`src/rtl/lemmings_pkg.sv`:
```
// rtl/lemmings_pkg.sv - shared types and constants for the lemmings terrain model
// Contents: default geometry, height_t/pos_t, world_state_e, fall length saturation helper.
package lemmings_pkg;

    localparam int WIDTH_DEF = 16;
    localparam int H_W_DEF   = 5;
    localparam int POS_W_DEF = $clog2(WIDTH_DEF);

    typedef logic [H_W_DEF-1:0]   height_t;
    typedef logic [POS_W_DEF-1:0] pos_t;

    typedef enum logic {
        IDLE = 1'b0,
        RUN  = 1'b1
    } world_state_e;

    localparam int FALL_LEN_MAX = 31;
    localparam int FALL_W       = 5;

    function automatic logic [FALL_W-1:0] fall_sat_inc(input logic [FALL_W-1:0] v);
        if (v == FALL_W'(FALL_LEN_MAX)) begin
            return v;
        end
        return v + FALL_W'(1);
    endfunction

endpackage

```
`src/rtl/lemmings_world_if.sv`:
```
// rtl/lemmings_world_if.sv - walker <-> world feedback loop signals
// Signals: walk_left/walk_right/aaah/digging (walker -> world),
//          ground/bump_left/bump_right/dig (world -> walker).
// Modports: master = world side, slave = walker side.
interface lemmings_world_if;
    logic walk_left;
    logic walk_right;
    logic aaah;
    logic digging;
    logic ground;
    logic bump_left;
    logic bump_right;
    logic dig;

    modport master (
        input  walk_left, walk_right, aaah, digging,
        output ground, bump_left, bump_right, dig
    );

    modport slave (
        output walk_left, walk_right, aaah, digging,
        input  ground, bump_left, bump_right, dig
    );
endinterface

```
`src/rtl/lemmings_height_map.sv`:
```
// rtl/lemmings_height_map.sv - WIDTH x H_W height register file
// Ports: clk, rst_n (async, active low, clears all heights to bedrock),
//        we/waddr/wdata (single write port),
//        raddr_a/rdata_a, raddr_b/rdata_b (two asynchronous read ports).
module lemmings_height_map #(
    parameter  int WIDTH = 16,
    parameter  int H_W   = 5,
    localparam int POS_W = $clog2(WIDTH)
) (
    input  logic             clk,
    input  logic             rst_n,
    input  logic             we,
    input  logic [POS_W-1:0] waddr,
    input  logic [H_W-1:0]   wdata,
    input  logic [POS_W-1:0] raddr_a,
    output logic [H_W-1:0]   rdata_a,
    input  logic [POS_W-1:0] raddr_b,
    output logic [H_W-1:0]   rdata_b
);

    logic [H_W-1:0] mem [WIDTH];

    always_ff @(posedge clk or negedge rst_n) begin
        if (!rst_n) begin
            for (int i = 0; i < WIDTH; i++) begin
                mem[i] <= '0;
            end
        end else if (we) begin
            mem[waddr] <= wdata;
        end
    end

    assign rdata_a = mem[raddr_a];
    assign rdata_b = mem[raddr_b];

endmodule

```
`src/rtl/lemmings_world.sv`:
```
// rtl/lemmings_world.sv - 1-D terrain model closing the loop around the lemming walker FSM
// Ports: clk, areset_n (async, active low);
//        cfg_we/cfg_col/cfg_height (height map write), start, dig_req (game controller);
//        walker (lemmings_world_if.master: walker inputs in, ground/bump/dig out);
//        pos, alt, fall_len (status).
// Build option: LEMMINGS_WORLD_WRAP_EN makes columns wrap around instead of bumping at the edges.
module lemmings_world
    import lemmings_pkg::*;
#(
    parameter  int WIDTH       = WIDTH_DEF,
    parameter  int H_W         = H_W_DEF,
    parameter  int STEP_CYCLES = 4,
    parameter  int DIG_CYCLES  = 3,
    parameter  int START_POS   = 0,
    localparam int POS_W       = $clog2(WIDTH)
) (
    input  logic                clk,
    input  logic                areset_n,
    input  logic                cfg_we,
    input  logic [POS_W-1:0]    cfg_col,
    input  logic [H_W-1:0]      cfg_height,
    input  logic                start,
    input  logic                dig_req,
    lemmings_world_if.master    walker,
    output logic [POS_W-1:0]    pos,
    output logic [H_W-1:0]      alt,
    output logic [FALL_W-1:0]   fall_len
);

    localparam int SC_W = $clog2(STEP_CYCLES + 1);
    localparam int DC_W = $clog2(DIG_CYCLES + 1);
    localparam logic [H_W-1:0]   H_ONE    = 1;
    localparam logic [POS_W-1:0] POS_ONE  = 1;
    localparam logic [POS_W-1:0] POS_LAST = POS_W'(WIDTH - 1);
    localparam logic [POS_W-1:0] POS_INIT = POS_W'(START_POS);

    world_state_e      state;
    logic [SC_W-1:0]   step_cnt;
    logic [DC_W-1:0]   dig_cnt;
    logic [FALL_W-1:0] fall_cnt;
    logic              aaah_d;
    logic              bump_left_q;
    logic              bump_right_q;
    logic              dig_q;

    logic [H_W-1:0]    h_pos;
    logic [H_W-1:0]    h_tgt;
    logic [POS_W-1:0]  tgt;
    logic [POS_W-1:0]  rd_b_addr;
    logic              at_edge;
    logic              edge_block;
    logic              run;
    logic              on_ground;
    logic              walking;
    logic              step_fire;
    logic              move_block;
    logic              dig_active;
    logic              dig_fire;
    logic              dig_dec;
    logic              dig_retry;
    logic              map_we;
    logic [POS_W-1:0]  map_waddr;
    logic [H_W-1:0]    map_wdata;

    // Left wins if the walker ever asserts both directions.
    always_comb begin
        tgt     = pos;
        at_edge = 1'b0;
        if (walker.walk_left) begin
            if (pos == '0) begin
                at_edge = 1'b1;
                tgt     = POS_LAST;
            end else begin
                tgt = pos - POS_ONE;
            end
        end else begin
            if (pos == POS_LAST) begin
                at_edge = 1'b1;
                tgt     = '0;
            end else begin
                tgt = pos + POS_ONE;
            end
        end
    end

`ifdef LEMMINGS_WORLD_WRAP_EN
    assign edge_block = 1'b0;
`else
    assign edge_block = at_edge;
`endif

    // The target read port doubles as the START_POS lookup on a start cycle.
    assign rd_b_addr  = start ? POS_INIT : tgt;

    assign run        = (state == RUN);
    assign on_ground  = (alt == h_pos);
    assign walking    = run && on_ground && (walker.walk_left || walker.walk_right) && !start;
    assign step_fire  = walking && (step_cnt == SC_W'(STEP_CYCLES - 1));
    assign move_block = edge_block || (h_tgt > alt);
    assign dig_active = run && on_ground && walker.digging && !start;
    assign dig_fire   = dig_active && (dig_cnt == DC_W'(DIG_CYCLES - 1));
    assign dig_dec    = dig_fire && (h_pos != '0);

    // A map write always owns the single write port. If it hits another column the
    // decrement is not lost: the dig timer is held at its final count and retries.
    assign dig_retry  = dig_dec && cfg_we && (cfg_col != pos);

    always_comb begin
        map_we    = 1'b0;
        map_waddr = pos;
        map_wdata = h_pos - H_ONE;
        if (cfg_we) begin
            map_we    = 1'b1;
            map_waddr = cfg_col;
            map_wdata = cfg_height;
        end else if (dig_dec) begin
            map_we    = 1'b1;
        end
    end

    lemmings_height_map #(
        .WIDTH (WIDTH),
        .H_W   (H_W)
    ) u_height_map (
        .clk     (clk),
        .rst_n   (areset_n),
        .we      (map_we),
        .waddr   (map_waddr),
        .wdata   (map_wdata),
        .raddr_a (pos),
        .rdata_a (h_pos),
        .raddr_b (rd_b_addr),
        .rdata_b (h_tgt)
    );

    always_ff @(posedge clk or negedge areset_n) begin
        if (!areset_n) begin
            state        <= IDLE;
            pos          <= '0;
            alt          <= '0;
            step_cnt     <= '0;
            dig_cnt      <= '0;
            fall_cnt     <= '0;
            fall_len     <= '0;
            aaah_d       <= 1'b0;
            bump_left_q  <= 1'b0;
            bump_right_q <= 1'b0;
            dig_q        <= 1'b0;
        end else begin
            bump_left_q  <= 1'b0;
            bump_right_q <= 1'b0;

            if (dig_req) begin
                dig_q <= 1'b1;
            end else if (walker.digging || start) begin
                dig_q <= 1'b0;
            end

            aaah_d <= walker.aaah;
            if (walker.aaah) begin
                fall_cnt <= fall_sat_inc(fall_cnt);
            end else if (aaah_d) begin
                fall_len <= fall_cnt;
                fall_cnt <= '0;
            end

            if (start) begin
                state    <= RUN;
                pos      <= POS_INIT;
                alt      <= h_tgt;
                step_cnt <= '0;
                dig_cnt  <= '0;
            end else if (run) begin
                // Falls one level per cycle; a raised column under the lemming lifts it.
                if (alt > h_pos) begin
                    alt <= alt - H_ONE;
                end else if (alt < h_pos) begin
                    alt <= h_pos;
                end

                if (!walking || step_fire) begin
                    step_cnt <= '0;
                end else begin
                    step_cnt <= step_cnt + SC_W'(1);
                end

                if (step_fire) begin
                    if (move_block) begin
                        bump_left_q  <= walker.walk_left;
                        bump_right_q <= !walker.walk_left;
                    end else begin
                        pos <= tgt;
                    end
                end

                if (!dig_active) begin
                    dig_cnt <= '0;
                end else if (dig_fire) begin
                    if (!dig_retry) begin
                        dig_cnt <= '0;
                    end
                end else begin
                    dig_cnt <= dig_cnt + DC_W'(1);
                end
            end else begin
                step_cnt <= '0;
                dig_cnt  <= '0;
            end
        end
    end

    assign walker.ground     = !run || on_ground;
    assign walker.bump_left  = bump_left_q;
    assign walker.bump_right = bump_right_q;
    assign walker.dig        = dig_q;

endmodule
```
`src/flat_wrapper.sv`:
```
// flat-port wrapper written by rule: the top's interface ports become plain ports
module lemmings_world_flat import lemmings_pkg::*;
#(
    parameter  int WIDTH       = WIDTH_DEF,
    parameter  int H_W         = H_W_DEF,
    parameter  int STEP_CYCLES = 4,
    parameter  int DIG_CYCLES  = 3,
    parameter  int START_POS   = 0,
    localparam int POS_W       = $clog2(WIDTH)
)
  (clk, areset_n, cfg_we, cfg_col, cfg_height, start, dig_req, pos, alt, fall_len, walker_walk_left, walker_walk_right, walker_aaah, walker_digging, walker_ground, walker_bump_left, walker_bump_right, walker_dig);
  lemmings_world_if walker_i ();
  input  logic clk;
  input  logic areset_n;
  input  logic cfg_we;
  input  logic [POS_W-1:0] cfg_col;
  input  logic [H_W-1:0] cfg_height;
  input  logic start;
  input  logic dig_req;
  output logic [POS_W-1:0] pos;
  output logic [H_W-1:0] alt;
  output logic [FALL_W-1:0] fall_len;
  input wire logic [$bits(walker_i.walk_left)-1:0] walker_walk_left;
  input wire logic [$bits(walker_i.walk_right)-1:0] walker_walk_right;
  input wire logic [$bits(walker_i.aaah)-1:0] walker_aaah;
  input wire logic [$bits(walker_i.digging)-1:0] walker_digging;
  output wire logic [$bits(walker_i.ground)-1:0] walker_ground;
  output wire logic [$bits(walker_i.bump_left)-1:0] walker_bump_left;
  output wire logic [$bits(walker_i.bump_right)-1:0] walker_bump_right;
  output wire logic [$bits(walker_i.dig)-1:0] walker_dig;
  assign walker_i.walk_left = walker_walk_left;
  assign walker_i.walk_right = walker_walk_right;
  assign walker_i.aaah = walker_aaah;
  assign walker_i.digging = walker_digging;
  assign walker_ground = walker_i.ground;
  assign walker_bump_left = walker_i.bump_left;
  assign walker_bump_right = walker_i.bump_right;
  assign walker_dig = walker_i.dig;
  lemmings_world #(.WIDTH(WIDTH), .H_W(H_W), .STEP_CYCLES(STEP_CYCLES), .DIG_CYCLES(DIG_CYCLES), .START_POS(START_POS)) u_core (.clk(clk), .areset_n(areset_n), .cfg_we(cfg_we), .cfg_col(cfg_col), .cfg_height(cfg_height), .start(start), .dig_req(dig_req), .walker(walker_i), .pos(pos), .alt(alt), .fall_len(fall_len));
endmodule
```
`config.mk`:
```
export PLATFORM = asap7
export DESIGN_NAME = lemmings_world_flat
export DESIGN_NICKNAME = d
export VERILOG_FILES = /design/src/rtl/lemmings_pkg.sv /design/src/rtl/lemmings_world_if.sv /design/src/rtl/lemmings_height_map.sv /design/src/rtl/lemmings_world.sv /design/src/flat_wrapper.sv
export SDC_FILE = /design/constraint.sdc
export NUM_CORES = 1
export LEC_CHECK = 0
export BUFFER_PORTS_ARGS = -buffer_cell BUFx2_ASAP7_75t_R
export CORE_ASPECT_RATIO = 1.25
export CORE_MARGIN = 1.2
export CORE_UTILIZATION = 30
export CORNER = BC
export CTS_CLUSTER_SIZE = 14
export DETAILED_ROUTE_END_ITERATION = 7
export SYNTH_ARGS = -nofsm -noshare
export SYNTH_HDL_FRONTEND = slang
export SYNTH_SLANG_ARGS = --single-unit
```
`constraint.sdc`:
```
# times in ps, capacitances in fF
create_clock -name clk -period 400 [get_ports clk]
set_input_delay 80 -clock clk [delete_from_list [all_inputs] [get_ports clk]]
set_output_delay 80 -clock clk [all_outputs]
set_load 1 [all_outputs]
```
Word-level counts from Yosys, hierarchy flattened
Index checks and enable logic that the tools add are counted.
{"block": "word_totals", "output_inout_bits": 18, "elab_cells": 136, "latchBits": 0, "mem_bits_rw": 0, "rom_bits": 0, "ff_bits": 109, "input_bits": 18, "n_memories": 0}
{"block": "classes", "n_addsub": 7, "muxes": 51, "magnitude_cmp": 7, "eq_ne": 9, "div_mod_pow": 0, "multipliers": 0, "n_reduce_logical": 31, "n_shift": 0, "bitwise_logic": 4}
{"cell": "$bwmux 80", "count": 1}
{"cell": "$mux 5", "count": 13}
{"cell": "$bmux 5 s4", "count": 2}
{"cell": "$mux 4", "count": 9}
{"cell": "$demux 5 s4", "count": 1}
{"cell": "$mux 1", "count": 17}
{"cell": "$ge 5x5->1 const B", "count": 3}
{"cell": "$not 4->5", "count": 3}
{"cell": "$logic_and 1x1->1", "count": 11}
{"cell": "$gt 5x5->1", "count": 2}
{"cell": "$mux 2", "count": 5}
{"cell": "$sub 5x1->5 const B", "count": 2}
{"cell": "$mux 3", "count": 3}
{"cell": "$reduce_bool 2->1", "count": 4}
{"cell": "$reduce_and 2->1", "count": 3}
{"cell": "$add 5x1->5 const B", "count": 1}
{"cell": "$eq 5x5->1", "count": 1}
{"cell": "$eq 5x5->1 const B", "count": 1}
{"cell": "$logic_or 1x1->1", "count": 5}
{"cell": "$lt 5x1->1 const B", "count": 1}
{"cell": "$lt 5x5->1", "count": 1}
{"cell": "$ne 5x5->1 const B", "count": 1}
{"cell": "$reduce_bool 5->1", "count": 1}
{"cell": "$add 4x1->4 const B", "count": 1}
{"cell": "other kinds (14)", "count": 17}

Logic depth before layout (Yosys ltp)
Gate-level depths: netlist of the first run.
{"block": "logic_depth", "ltp_word": 17, "mapped_depth": 15, "mapped_depth_nobuf": 10}

Hierarchy
From an unflattened synthesis of the first run, not the netlist that was laid out.
{"block": "hier_totals", "cells_unflattened": 804, "area_unflattened_um2": 109.350}
{"module": "lemmings_height_map", "area_per_inst_um2": 76.312, "n_inst": 1, "cells_per_inst": 557, "seq_area_each_um2": 30.326}
{"module": "lemmings_world", "area_per_inst_um2": 33.038, "n_inst": 1, "cells_per_inst": 247, "seq_area_each_um2": 10.993}

Worst setup path after synthesis of the first run
No wires, ideal clock.
{"block": "synth_timing", "path_kind": "input-to-reg", "from": "in walker_walk_left", "to": "reg u_core.pos[0]", "path_stages": 12, "t_arrival_ps": 349.7, "required_ps": 385.2, "setup_ps": 14.8, "path_slack_ps": 35.5, "n_path_buf": 2, "cell_sequence": "BUFx2 XNOR2x2 BUFx2 OR4x1 OA211x2 OA211x2 OR3x1 NAND2x1 MAJx2 AOI211x1 NAND2x1 AO21x1"}
{"block": "synth_via", "elab_chain_cells": 10, "word_cells_on_any_way": 20, "classes_between": "order compare: 1; eq/ne: 1; mux: 10; bitwise: 1; reduce/logical: 7"}
{"item": "from (decl)", "line": "flat_wrapper.sv:23", "text": "input wire logic [$bits(walker_i.walk_left)-1:0] walker_walk_left;"}
{"item": "$mux 4", "line": "lemmings_world.sv:69", "text": "if (walker.walk_left) begin"}
{"item": "$mux 4", "line": "lemmings_world.sv:93", "text": "assign rd_b_addr = start ? POS_INIT : tgt;"}
{"item": "$not 4->5 (implied by the code)", "line": "lemmings_height_map.sv:34", "text": "assign rdata_b = mem[raddr_b];"}
{"item": "$bmux 5 s4", "line": "lemmings_height_map.sv:34"}
{"item": "$mux 5 (implied by the code) (2 in a row)", "line": "lemmings_height_map.sv:34"}
{"item": "$gt 5x5->1", "line": "lemmings_world.sv:99", "text": "assign move_block = edge_block || (h_tgt > alt);"}
{"item": "$logic_or 1x1->1", "line": "lemmings_world.sv:99"}
{"item": "$ne 2x2->1 (no source line)"}
{"item": "$reduce_and 3->1 (no source line)"}
{"item": "to (signal assigned)", "line": "lemmings_world.sv:192", "text": "pos <= tgt;"}
{"item": "to (decl)", "line": "lemmings_world.sv:25", "text": "output logic [POS_W-1:0] pos,"}
Parallel ways exist; a longest one is shown, timed or not. The select of a mux whose other input is x is not followed.
A chain may end at the register's enable or synchronous reset.

Final worst setup path of the first run
{"block": "layout_timing", "from": "reg u_core.pos[0]", "to": "out walker_ground"}
{"block": "layout_via", "elab_chain_cells": 6}
{"item": "$not 4->5 (implied by the code)", "line": "lemmings_height_map.sv:33", "text": "assign rdata_a = mem[raddr_a];"}
{"item": "$bmux 5 s4", "line": "lemmings_height_map.sv:33"}
{"item": "$mux 5 (implied by the code) (2 in a row)", "line": "lemmings_height_map.sv:33"}
{"item": "$eq 5x5->1", "line": "lemmings_world.sv:96", "text": "assign on_ground = (alt == h_pos);"}
{"item": "$logic_or 1x1->1", "line": "lemmings_world.sv:212", "text": "assign walker.ground = !run || on_ground;"}
{"item": "to (decl)", "line": "flat_wrapper.sv:27", "text": "output wire logic [$bits(walker_i.ground)-1:0] walker_ground;"}
No other way between the ends. The select of a mux whose other input is x is not followed.

==> results of run 1 <==
flip-flops by register name (all words and copies together), names as in the netlist:
name                      flops
u_core.fall_cnt               5
u_core.aaah_d                 1
u_core.walker.dig             1
u_core.pos                    4
u_core.u_height_map.mem      80
u_core.run                    1
u_core.alt                    5
u_core.walker.bump_left       1
u_core.fall_len               5
u_core.walker.bump_right      1
u_core.dig_cnt                2
u_core.step_cnt               3
layout make-up:
type / count / share of cell area [%]
clock buffer: 11 / 1.34
clock inverter: 5 / 0.330
inverter: 74 / 2.56
multi-input combinational: 626 / 51.0
sequential: 109 / 32.3
tap: 160 / 3.64
tie: 109 / 3.72
timing repair buffer: 76 / 5.17
worst paths after layout:
path                                                                 to  cells after the start                              startpoint  slack, ps
min in group asynchronous       u_core.u_height_map.mem[78]$_DFFE_PN0P_                      2                                areset_n         53
max in group asynchronous       u_core.u_height_map.mem[27]$_DFFE_PN0P_                      2                                areset_n        267
worst max-delay path                                      walker_ground                      8               u_core.pos[0]$_DFFE_PN0P_          8
worst min-delay path                            u_core.aaah_d$_DFF_PN0_                      1                             walker_aaah         40
worst max register to register  u_core.u_height_map.mem[57]$_DFFE_PN0P_                     11               u_core.pos[0]$_DFFE_PN0P_         10
worst min register to register   u_core.u_height_map.mem[6]$_DFFE_PN0P_                      1  u_core.u_height_map.mem[6]$_DFFE_PN0P_         43
synthesized netlist by cell type (7+ instances only):
master	count	area share, %
AND2x2	23	1.7
AOI211x1	7	1.1
OR4x1	24	2.1
NOR2x1	30	2.3
XNOR2x2	7	0.97
XOR2x2	8	1.1
BUFx2	54	3.4
OR2x2	7	0.53
OAI21x1	37	3.7
NOR2x2	11	1.4
AOI21x1	18	1.8
INVx1	72	2.7
DFFASRHQNx1	109	36
OA211x2	44	4.4
OR3x1	80	6.0
OA21x2	94	8.3
NAND2x1	84	6.3
AO21x1	60	4.5
AND3x1	36	2.7
AO32x1	7	0.70
power groups by stage:
stage | registers, mW | logic, mW | clock network (mW)
after global routing | 0.627 | 0.702 | 0.282
final | 0.620 | 0.675 | 0.265
after floorplan | 0.583 | 0.598 | 0
after detailed placement | 0.629 | 0.669 | 0
after global placement | 0.629 | 0.666 | 0
after CTS | 0.620 | 0.671 | 0.271
what timing repair did:
| item | CTS | global route |
|---|---|---|
| setup buffers | 0 | 2 |
| endpoints found under the setup margin | 1 | 1 |
| cloned | 0 | 1 |
| gates resized for setup | 1 | 5 |
| pin swaps | 0 | 1 |
logic make-up (layout without fill, tap and decap cells):
group                    count (synthesis)  in the layout
AO/OA/AOI/OAI                          291            291
buffers and inverters                  143            166
AND/OR/NAND/NOR                        317            317
flip-flops                             109            109
XOR/XNOR                                15             15
adder cells (fa/ha/maj)                  3              3
other                                    1            109
worst reg2reg max path: stages (launching register included):
cell and delay, ps:
DFFASRHQNx1 48, BUFx6f 28, OA211x2 49, OR3x1 21
OA211x2 36, OR4x1 31, OR4x2 42, NAND3x2 23
OA31x2 31, BUFx3 28, NOR2x2 25, AOI21x1 13
per-layer routing:
metal / share of wire, % / vias to the layer above
M6: 0 / 0
M2: 36 / 5072
M1: - / 3242
M3: 54 / 527
M5: 2.2 / 0
M7: 0 / -
M4: 8.4 / 37
through the flow:
stage / setup slack (ps) / instances
5_1_grt: -0.127 / 1170
3_3_place_gp: 23.3 / 1151
6_report: 7.82 / 1170
3_5_place_dp: 23.6 / 1151
4_1_cts: 1.86 / 1167
2_1_floorplan: 35.5 / 987
cell usage in the layout (no fill, tap or decap), types with 24 or more instances in the layout:
cell type    count
AND3x1          36
OR4x1           24
AO21x1          59
NAND2x1         84
BUFx2           37
OAI21x1         37
TIEHIx1        109
OA21x2          94
OA211x2         44
DFFASRHQNx1    109
OR3x1           80
INVx1           72
BUFx3           35
NOR2x1          29
==> out/qor.yml, run 1 <==
cp.required_ps: 320
synthFlopType: "DFFASRHQNx1"
h-tree-depth: 3
busiest_layer: "M3"
slew_headroom_pct: 15.5
whs_ps: 40.3
p_per_area_mw_per_mm2: 12200
cp-end-kind: "primary output"
fp.coreArea_um2: 378
crit_type: "reg2out"
clk_latency_ps: 47
insertedDiodeCount: 0
multi_input_area_um2: 65.2
drive_gt1_share_pct: 30.7
use_m4_pct: 2.17
period_share_pct: 98.0
area_growth_pct: 10.5
seq_power_share_pct: 39.8
drtAntennaViolNets: 0
clock_sinks: 109
crit_fanout: 45
start_util_pct: 30.6
drt_iter0_markers: 279
use_m2_pct: 15.5
final_util_pct: 33.9
p_leak_nw: 67.1
path_buf_inv: 2
chipWidth_um: 20.0
dp_hpwl_um: 2270
vias: 8878
m4RoutedLength_um: 254
holdBufCountCts: 0
cts_tree: "done"
slew_violations: 0
drcViolationCount: 0
cts-root-buf: "BUFx8"
ys_seq_elements: 109
grt_max_degree: 110
cp.arrival_ps: 312
tightest_slew_ps: 270
syn_avg_cell_area_um2: 0.132
min_path_type: "in2reg"
overflow: 0
path_clk_slew_ps: 16
setup_violations: 0
period_needed_ps: 392
swShare_pct: 38.4
yosysWarningCount: 1
p_clk_share_pct: 17.0
regArea_um2: 41.3
final_cell_area_um2: 128
wire_per_inst_um: 2.58
die_area_um2: 487
slowest_delay_ps: 48
track_usage_pct: 7.43
startpoint_type: "flip-flop"
synth_comb_area_leader: "compound AO/OA/AOI/OAI gates"
nets: 1023
grt_pass1_vias: 7598
yosys.area_share.adder_pct: 0.340
maxCapViolations: 0
wirelength_um: 3020
synthXorXnorAreaFrac_pct: 2.08
p_total_mw: 1.56
place_congestion: 0.613
ys_types: 45
finalSetupTns_ps: 0
dr.pass1.iters: 4
grtUsagem3_pct: 16.4
n_fill_cell: 1813
wl_m2_um: 1080
viasPerCell: 7.59
combPwrFrac_pct: 43.3
peakVddDrop_mv: 2.73
synth_cells: 879
synthArstFlopShare_pct: 100
hold_violations: 0
path_delay_family: "compound AO/OA/AOI/OAI gates"
worstPathCellList: "BUFx6f > OA211x2 > OR3x1 > OA211x2 > OR3x1 > AND5x1 > AO21x2 > BUFx2"
syn_area_um2: 116
dpl-instance-area_um2: 125
num_rows: 80
yosys.area_share.simple_pct: 25.9
finalClockSkew_ps: 4.62
synth_compound_area_share_pct: 28.0
numCtsBuffers: 9
port_buffers: 35
grt_pass1_wl_um: 4470
yosysSeqAreaShare_pct: 35.7
die_h_um: 24.4
intPower_mw: 0.960
boundaryPins: 36
outcome: "finished, final reports clean"
wl_m3_um: 1620
p_sw_mw: 0.599
cp_slowest_cell: "DFFASRHQNx1"
clock_path_buffers: 2
fmax_mhz: 2550
(Power assumes the default switching activity.)
==> inputs of run 2 (changes only) <==
--- a/config.mk
+++ b/config.mk
@@ -14,4 +14,6 @@
 export DETAILED_ROUTE_END_ITERATION = 7
 export SYNTH_ARGS = -nofsm -noshare
 export SYNTH_HDL_FRONTEND = slang
+export SYNTH_HIERARCHICAL = 1
+export SYNTH_MINIMUM_KEEP_SIZE = 0
 export SYNTH_SLANG_ARGS = --single-unit
==> out/qor.yml, run 2 <==
synth_area_leader_cell: "DFFASRHQNx1"  # unchanged
netlist_top_cells_count: "NAND2x1 (161), DFFASRHQNx1 (109), OA211x2 (83)"  # was DFFASRHQNx1 (109), OA21x2 (94), NAND2x1 (84)
holdPathStages: 1  # unchanged
grt_pass1_vias: 6833  # was 7598
fp.coreArea_um2: 358  # was 378 um2
rsz0062_at_grt: "true"
finalClockSkew_ps: 5.51  # was 4.62 ps
synth_cells: 804  # was 879
setup_violations: 0  # unchanged
synthArstFlopShare_pct: 100  # unchanged
finalSetupTns_ps: 0  # unchanged
clock_path_buffers: 2  # unchanged
nets: 967  # was 1023
cts-root-buf: "BUFx4"  # was BUFx8
min-delay-start: "walker_aaah"  # unchanged
numCtsBuffers: 9  # unchanged
crit_fanout: 8  # was 45
crit_type: "reg2out"  # unchanged
final_util_pct: 34.7  # was 33.9%
yosysSeqAreaShare_pct: 37.8  # was 35.7%
whs_endpoint: "u_core/aaah_d$_DFF_PN0_"  # was u_core.aaah_d$_DFF_PN0_
cp.required_ps: 320  # about the same
wl_m3_um: 1370  # was 1620 um
r2r-end: "u_core/u_height_map/mem[30]$_DFFE_PN0P_"  # was u_core.u_height_map.mem[57]$_DFFE_PN0P_
ys_types: 46  # was 45
wire_per_inst_um: 2.37  # was 2.58 um
p_per_area_mw_per_mm2: 13300  # was 12200 mW/mm2
grt_max_degree: 87  # was 110
path_clk_slew_ps: 28  # was 16 ps
clock_sinks: 109  # unchanged
cp.arrival_ps: 319  # was 312 ps
synth_comb_area_leader: "compound AO/OA/AOI/OAI gates"  # unchanged
yosys.area_share.simple_pct: 23.2  # was 25.9%
highest_layer: "M5"  # unchanged
yosys.area_share.adder_pct: 0.120  # was 0.340%
hold_violations: 0  # unchanged
num_rows: 78  # was 80
ys_seq_elements: 109  # unchanged
wl_m2_um: 987  # was 1080 um
port_buffers: 35  # unchanged
synth_area_leaders: "DFFASRHQNx1 (38%), NAND2x1 (13%), OA211x2 (8.9%)"  # was DFFASRHQNx1 (36%), OA21x2 (8.3%), NAND2x1 (6.3%)
die_area_um2: 462  # was 487 um2
slowest_delay_ps: 52  # was 48 ps
wirelength_um: 2640  # was 3020 um
die_h_um: 23.7  # was 24.4 um
overflow: 0  # unchanged
min_path_type: "in2reg"  # unchanged
cp_slowest_cell: "DFFASRHQNx1"  # unchanged
dp_hpwl_um: 1900  # was 2270 um
largest_register_ffs: 80  # unchanged
clk_latency_ps: 55  # was 47 ps
drive_gt1_share_pct: 41.1  # was 30.7%
cp-end-kind: "primary output"  # unchanged
final_common_cell: "NAND2x1"
drt_iter0_markers: 274  # was 279
fmax_mhz: 2500  # was 2550 MHz
multi_input_area_um2: 57.6  # was 65.2 um2
vias: 8025  # was 8878
place_congestion: 0.631  # was 0.613
area_growth_pct: 13.8  # was 10.5%
viasPerCell: 7.23  # was 7.59
m4RoutedLength_um: 171  # was 254 um
reg2regPathDepth: 17  # was 11
holdBufCountCts: 0  # unchanged
reg2reg_from: "u_core/pos[1]$_DFFE_PN0P_"  # was u_core.pos[0]$_DFFE_PN0P_
peakVddDrop_mv: 3.68  # was 2.73 mV
regMostFlops: "u_core/u_height_map/mem"  # was u_core.u_height_map.mem
drcViolationCount: 0  # unchanged
track_usage_pct: 6.75  # was 7.43%
h-tree-depth: 3  # unchanged
regArea_um2: 41.3  # unchanged
chipWidth_um: 19.5  # was 20.0 um
yosysTopAreaCellShare_pct: 37.8  # was 35.7%
worstPathCellList: "INVx3 > BUFx6f > BUFx6f > NAND2x1 > OA211x2 > OA33x2 > AND2x4 > OAI22x1 > NOR3x1 > BUFx3 > AO21x2 > BUFx3"  # was BUFx6f > OA211x2 > OR3x1 > OA211x2 > OR3x1 > AND5x1 > AO21x2 > BUFx2
outcome: "finished, final reports clean"  # unchanged
slew_violations: 0  # unchanged
yosysWarningCount: 34  # was 1
n_fill_cell: 1694  # was 1813
dr.pass1.iters: 4  # unchanged
startpoint_type: "flip-flop"  # unchanged
drtAntennaViolNets: 0  # unchanged
boundaryPins: 36  # unchanged
synth.most_common_cell: "NAND2x1"  # was DFFASRHQNx1
cts_tree: "done"  # unchanged
syn_area_um2: 109  # was 116 um2
grt_pass1_wl_um: 3890  # was 4470 um
period_needed_ps: 399  # was 392 ps
mostFrequentLayoutCells: "NAND2x1 (156), DFFASRHQNx1 (109), TIEHIx1 (109)"  # was DFFASRHQNx1 (109), TIEHIx1 (109), OA21x2 (94)
insertedDiodeCount: 0  # unchanged
syn_avg_cell_area_um2: 0.136  # was 0.132 um2
synthXorXnorAreaFrac_pct: 2.36  # was 2.08%
reg2reg_slack_ps: 1  # was 10 ps
tightest_slew_ps: 219  # was 270 ps
synthFlopType: "DFFASRHQNx1"  # unchanged
synth_compound_area_share_pct: 26.5  # was 28.0%
p_leak_nw: 71.4  # was 67.1 nW
slew_headroom_pct: 31.7  # was 15.5%
start_util_pct: 30.5  # was 30.6%
maxCapViolations: 0  # unchanged
period_share_pct: 99.8  # was 98.0%
-- run 2: cell types whose count changed after synthesis, sizes merged, moves of 7 or more --
| cell | delta |
|---|---|
| OAI21 | -33 |
| NAND2 | +77 |
| OA21 | -17 |
| OR3 | -70 |
| AOI21 | -12 |
| OA211 | +39 |
| AND3 | -27 |
| AO21 | -22 |
| OR4 | -16 |
| OA33 | +20 |
| XNOR2 | +7 |
| AOI211 | -7 |
-- run 2: cell type report --
class	count	area share (%)
Tie cell	109	3.83
Clock inverter	7	1.28
Tap cell	156	3.66
Sequential cell	109	33.2
Timing Repair Buffer	100	8.12
Clock buffer	9	0.738
Multi-Input combinational cell	541	46.3
Inverter	79	2.88
-- run 2: report_power, final --
group	switching, mW	internal [mW]
Clock	0.165	0.0729
Combinational	0.336	0.408
Sequential	0.138	0.532
Total	0.639	1.01
-- run 2: worst max-delay path by stage --
stage	start	to	cells past startpoint
after floorplan	u_core/pos[1]$_DFFE_PN0P_	u_core/u_height_map/mem[72]$_DFFE_PN0P_	19
after global placement	start	u_core/pos[0]$_DFFE_PN0P_	12
after detailed placement	start	u_core/pos[0]$_DFFE_PN0P_	12
after CTS	u_core/pos[1]$_DFFE_PN0P_	walker_ground	12
after global routing	u_core/pos[1]$_DFFE_PN0P_	walker_ground	12
final	u_core/pos[1]$_DFFE_PN0P_	walker_ground	12
-- run 2: worst max-delay path, delay by kind of cell, from the launching register on --
kind | cells | cell delay [ps]
DFF | 1 | 52
and+or+nand+nor | 3 | 40
AOI/OAI and AO/OA | 4 | 84
buffers and inverters | 5 | 87
-- run 2: logic make-up after synthesis --
logic type	Yosys count
simple gates	273
compound gates	251
buf+inv	152
flops	109
xor+xnor	16
other cells	2
fa+ha+maj	1
-- run 2: layer usage --
metal | vias to the layer above | global-route usage, %
M1 | 2938 | -
M6 | 0 | 0
M2 | 4617 | 14.5
M5 | 0 | 2.45
M4 | 68 | 1.35
M3 | 402 | 14.5
M7 | - | 0
-- run 2: through the flow --
step / area, um2 / hold slack (ps) / cells / total power [mW] / worst slack (ps)
global placement: 119 / 44.7 / 1080 / 1.40 / 8.48
finish: 124 / 25.7 / 1110 / 1.65 / 0.726
detailed placement: 119 / 45.0 / 1080 / 1.40 / 8.51
global route: 124 / 18.3 / 1110 / 1.71 / -7.80
floorplan: 114 / 41.9 / 911 / 1.30 / 1.01
CTS: 123 / 22.3 / 1101 / 1.64 / -1.08
-- run 2: repair_timing --
item / in CTS / in global routing
resized for setup: 12 / 26
hold endpoints to repair: 0 / 0
setup buffers: 4 / 5
cloned: 1 / 4
pin swaps: 1 / 5
endpoints found under the setup margin: 1 / 64
==> inputs of run 3 (changes only) <==
--- a/config.mk
+++ b/config.mk
@@ -8,10 +8,12 @@
 export BUFFER_PORTS_ARGS = -buffer_cell BUFx2_ASAP7_75t_R
 export CORE_ASPECT_RATIO = 1.25
 export CORE_MARGIN = 1.2
-export CORE_UTILIZATION = 30
+export CORE_UTILIZATION = 45
 export CORNER = BC
 export CTS_CLUSTER_SIZE = 14
 export DETAILED_ROUTE_END_ITERATION = 7
+export RECOVER_POWER = 25
+export SKIP_LAST_GASP = 1
 export SYNTH_ARGS = -nofsm -noshare
 export SYNTH_HDL_FRONTEND = slang
 export SYNTH_HIERARCHICAL = 1
==> out/qor.yml, run 3 (synthesis results as in run 2) <==
seq_power_share_pct: 39.9  # was 40.5%
path_clk_slew_ps: 24  # was 28 ps
insertedDiodeCount: 0  # unchanged
fp.coreArea_um2: 236  # was 358 um2
reg2regPathDepth: 17  # unchanged
numCtsBuffers: 9  # unchanged
period_needed_ps: 404  # was 399 ps
setup_violations: 8  # was 0
grt_pass1_wl_um: 3920  # was 3890 um
clock_path_buffers: 2  # unchanged
place_congestion: 0.586  # was 0.631
wire_per_inst_um: 2.41  # was 2.37 um
clk_latency_ps: 53  # was 55 ps
final_util_pct: 52.1  # was 34.7%
area_growth_pct: 12.6  # was 13.8%
nets: 974  # was 967
grt_pass1_vias: 7230  # was 6833
regMostFlops: "u_core/u_height_map/mem"  # unchanged
worst_slack_ps: -3.84  # was 0.726 ps
rsz0062_at_grt: "true"  # unchanged
cts-root-buf: "BUFx4"  # unchanged
worstPathCellList: "INVx3 > BUFx6f > NAND2x1 > OA211x2 > OA33x2 > AND2x4 > AO22x2 > NOR3x1 > BUFx3 > AND2x2 > AND4x1 > AO21x2 > INVx3 > OR5x1 > BUFx6f > NAND2x1 > OA21x2"  # was INVx3 > BUFx6f > BUFx6f > NAND2x1 > OA211x2 > OA33x2 > AND2x4 > OAI22x1 > NOR3x1 > BUFx3 > AO21x2 > BUFx3
boundaryPins: 36  # unchanged
wirelength_um: 2620  # was 2640 um
cp-end-kind: "flip-flop"  # was primary output
crit_type: "reg2reg"  # was reg2out
crit_fanout: 8  # unchanged
largest_register_ffs: 80  # unchanged
final_cell_area_um2: 123  # was 124 um2
hold_violations: 0  # unchanged
die_area_um2: 324  # was 462 um2
finalClockSkew_ps: 5.15  # was 5.51 ps
combPwrFrac_pct: 46.7  # was 45.1%
slew_headroom_pct: 49.1  # was 31.7%
fmax_mhz: 2480  # was 2500 MHz
min_path_type: "in2reg"  # unchanged
finalSetupTns_ps: -17.0  # was 0 ps
pre_cts_slack_ps: 9.70  # was 8.51 ps
p_leak_nw: 70.8  # was 71.4 nW
p_sw_mw: 0.634  # was 0.639 mW
peakVddDrop_mv: 4.43  # was 3.68 mV
dpl-instance-area_um2: 118  # was 119 um2
slowest_delay_ps: 51  # was 52 ps
cp.arrival_ps: 442  # was 319 ps
holdPathStages: 1  # unchanged
outcome: "complete, but fails checks"  # was finished, final reports clean
drive_gt1_share_pct: 41.8  # was 41.1%
vias: 8206  # was 8025
num_rows: 63  # was 78
swShare_pct: 37.7  # was 38.7%
track_usage_pct: 9.71  # was 6.75%
overflow: 0  # unchanged
intPower_mw: 1.05  # was 1.01 mW
maxCapViolations: 0  # unchanged
drcViolationCount: 0  # unchanged
p_total_mw: 1.68  # was 1.65 mW
startpoint_type: "flip-flop"  # unchanged
cts_tree: "done"  # unchanged
path_delay_family: "simple AND/OR/NAND/NOR gates"  # was buffers and inverters
mostFrequentLayoutCells: "NAND2x1 (157), DFFASRHQNx1 (109), TIEHIx1 (109)"  # was NAND2x1 (156), DFFASRHQNx1 (109), TIEHIx1 (109)
drtAntennaViolNets: 0  # unchanged
cp_num_cells: 17  # was 12
tightest_slew_ps: 163  # was 219 ps
h-tree-depth: 3  # unchanged
grt_max_degree: 45  # was 87
path_buf_inv: 5  # unchanged
die_h_um: 19.8  # was 23.7 um
p_per_area_mw_per_mm2: 13700  # was 13300 mW/mm2
dr.pass1.iters: 4  # unchanged
cp.required_ps: 438  # was 320 ps
post-place-cells: 1046  # was 1080
drt_iter0_markers: 245  # was 274
dp_hpwl_um: 1890  # was 1900 um
final_cells: 1087  # was 1110
period_share_pct: 101  # was 99.8%
port_buffers: 35  # unchanged
clock_sinks: 109  # unchanged
viasPerCell: 7.55  # was 7.23
final_common_cell: "NAND2x1"  # unchanged
chipWidth_um: 16.3  # was 19.5 um
violations: "negative setup slack"
p_clk_share_pct: 13.4  # was 14.4%
start_util_pct: 46.3  # was 30.5%
whs_ps: 29.9  # was 25.7 ps
slew_violations: 0  # unchanged
cp_slowest_cell: "DFFASRHQNx1"  # unchanged
-- run 3: cell types whose count changed in the layout (fill, tap and decap cells not counted), sizes merged --
cell	delta
INV	+2
CKINVDC	-3
BUF	+8
-- run 3: final cells by class --
cell class                      instances  area, um2
Tie cell                              109       4.77
Timing Repair Buffer                  106       10.1
Tap cell                              126       3.67
Multi-Input combinational cell        541       57.7
Inverter                               79       3.57
Clock inverter                          5      0.714
Sequential cell                       109       41.3
Fill cell                            1255        113
Clock buffer                           11       1.17
Timing Repair inverter                  1     0.0583
-- run 3: routing by layer --
metal	vias to the layer above	share of wire (%)	wire length, um	GRT usage, %
M5	0	2.2	58	2.24
M4	43	8.3	218	1.63
M7	-	0	0	0
M1	2952	-	-	-
M3	505	52	1380	20.9
M2	4706	37	971	22.2
M6	0	0	0	0
-- run 3: worst paths after layout --
path | from | slack, ps | to
setup / recovery | u_core/pos[1]$_DFFE_PN0P_ | -4 | u_core/u_height_map/mem[71]$_DFFE_PN0P_
min in group asynchronous | areset_n | 39 | u_core/walker.bump_left$_DFF_PN0_
max in group asynchronous | areset_n | 244 | u_core/u_height_map/mem[6]$_DFFE_PN0P_
hold / removal | walker_aaah | 30 | u_core/aaah_d$_DFF_PN0_
setup reg to reg | u_core/pos[1]$_DFFE_PN0P_ | -4 | u_core/u_height_map/mem[71]$_DFFE_PN0P_
hold reg to reg | u_core/fall_cnt[4]$_DFFE_PN0P_ | 44 | u_core/fall_cnt[4]$_DFFE_PN0P_
-- run 3: power by group through the flow --
stage                     Sequential (mW)  Clock [mW]  Combinational (mW)
after global placement              0.679           0               0.710
after floorplan                     0.641           0               0.655
after global routing                0.681       0.240               0.813
after detailed placement            0.680           0               0.718
final                               0.672       0.226               0.786
after CTS                           0.670       0.228               0.736
-- run 3: timing repair --
| item | in CTS | in global routing |
|---|---|---|
| setup buffers | 6 | 12 |
| resized for setup | 15 | 24 |
| cloned | 6 | 1 |
| setup endpoints to repair | 1 | 84 |
| hold buffers | 0 | 0 |
| pin swaps | 3 | 12 |
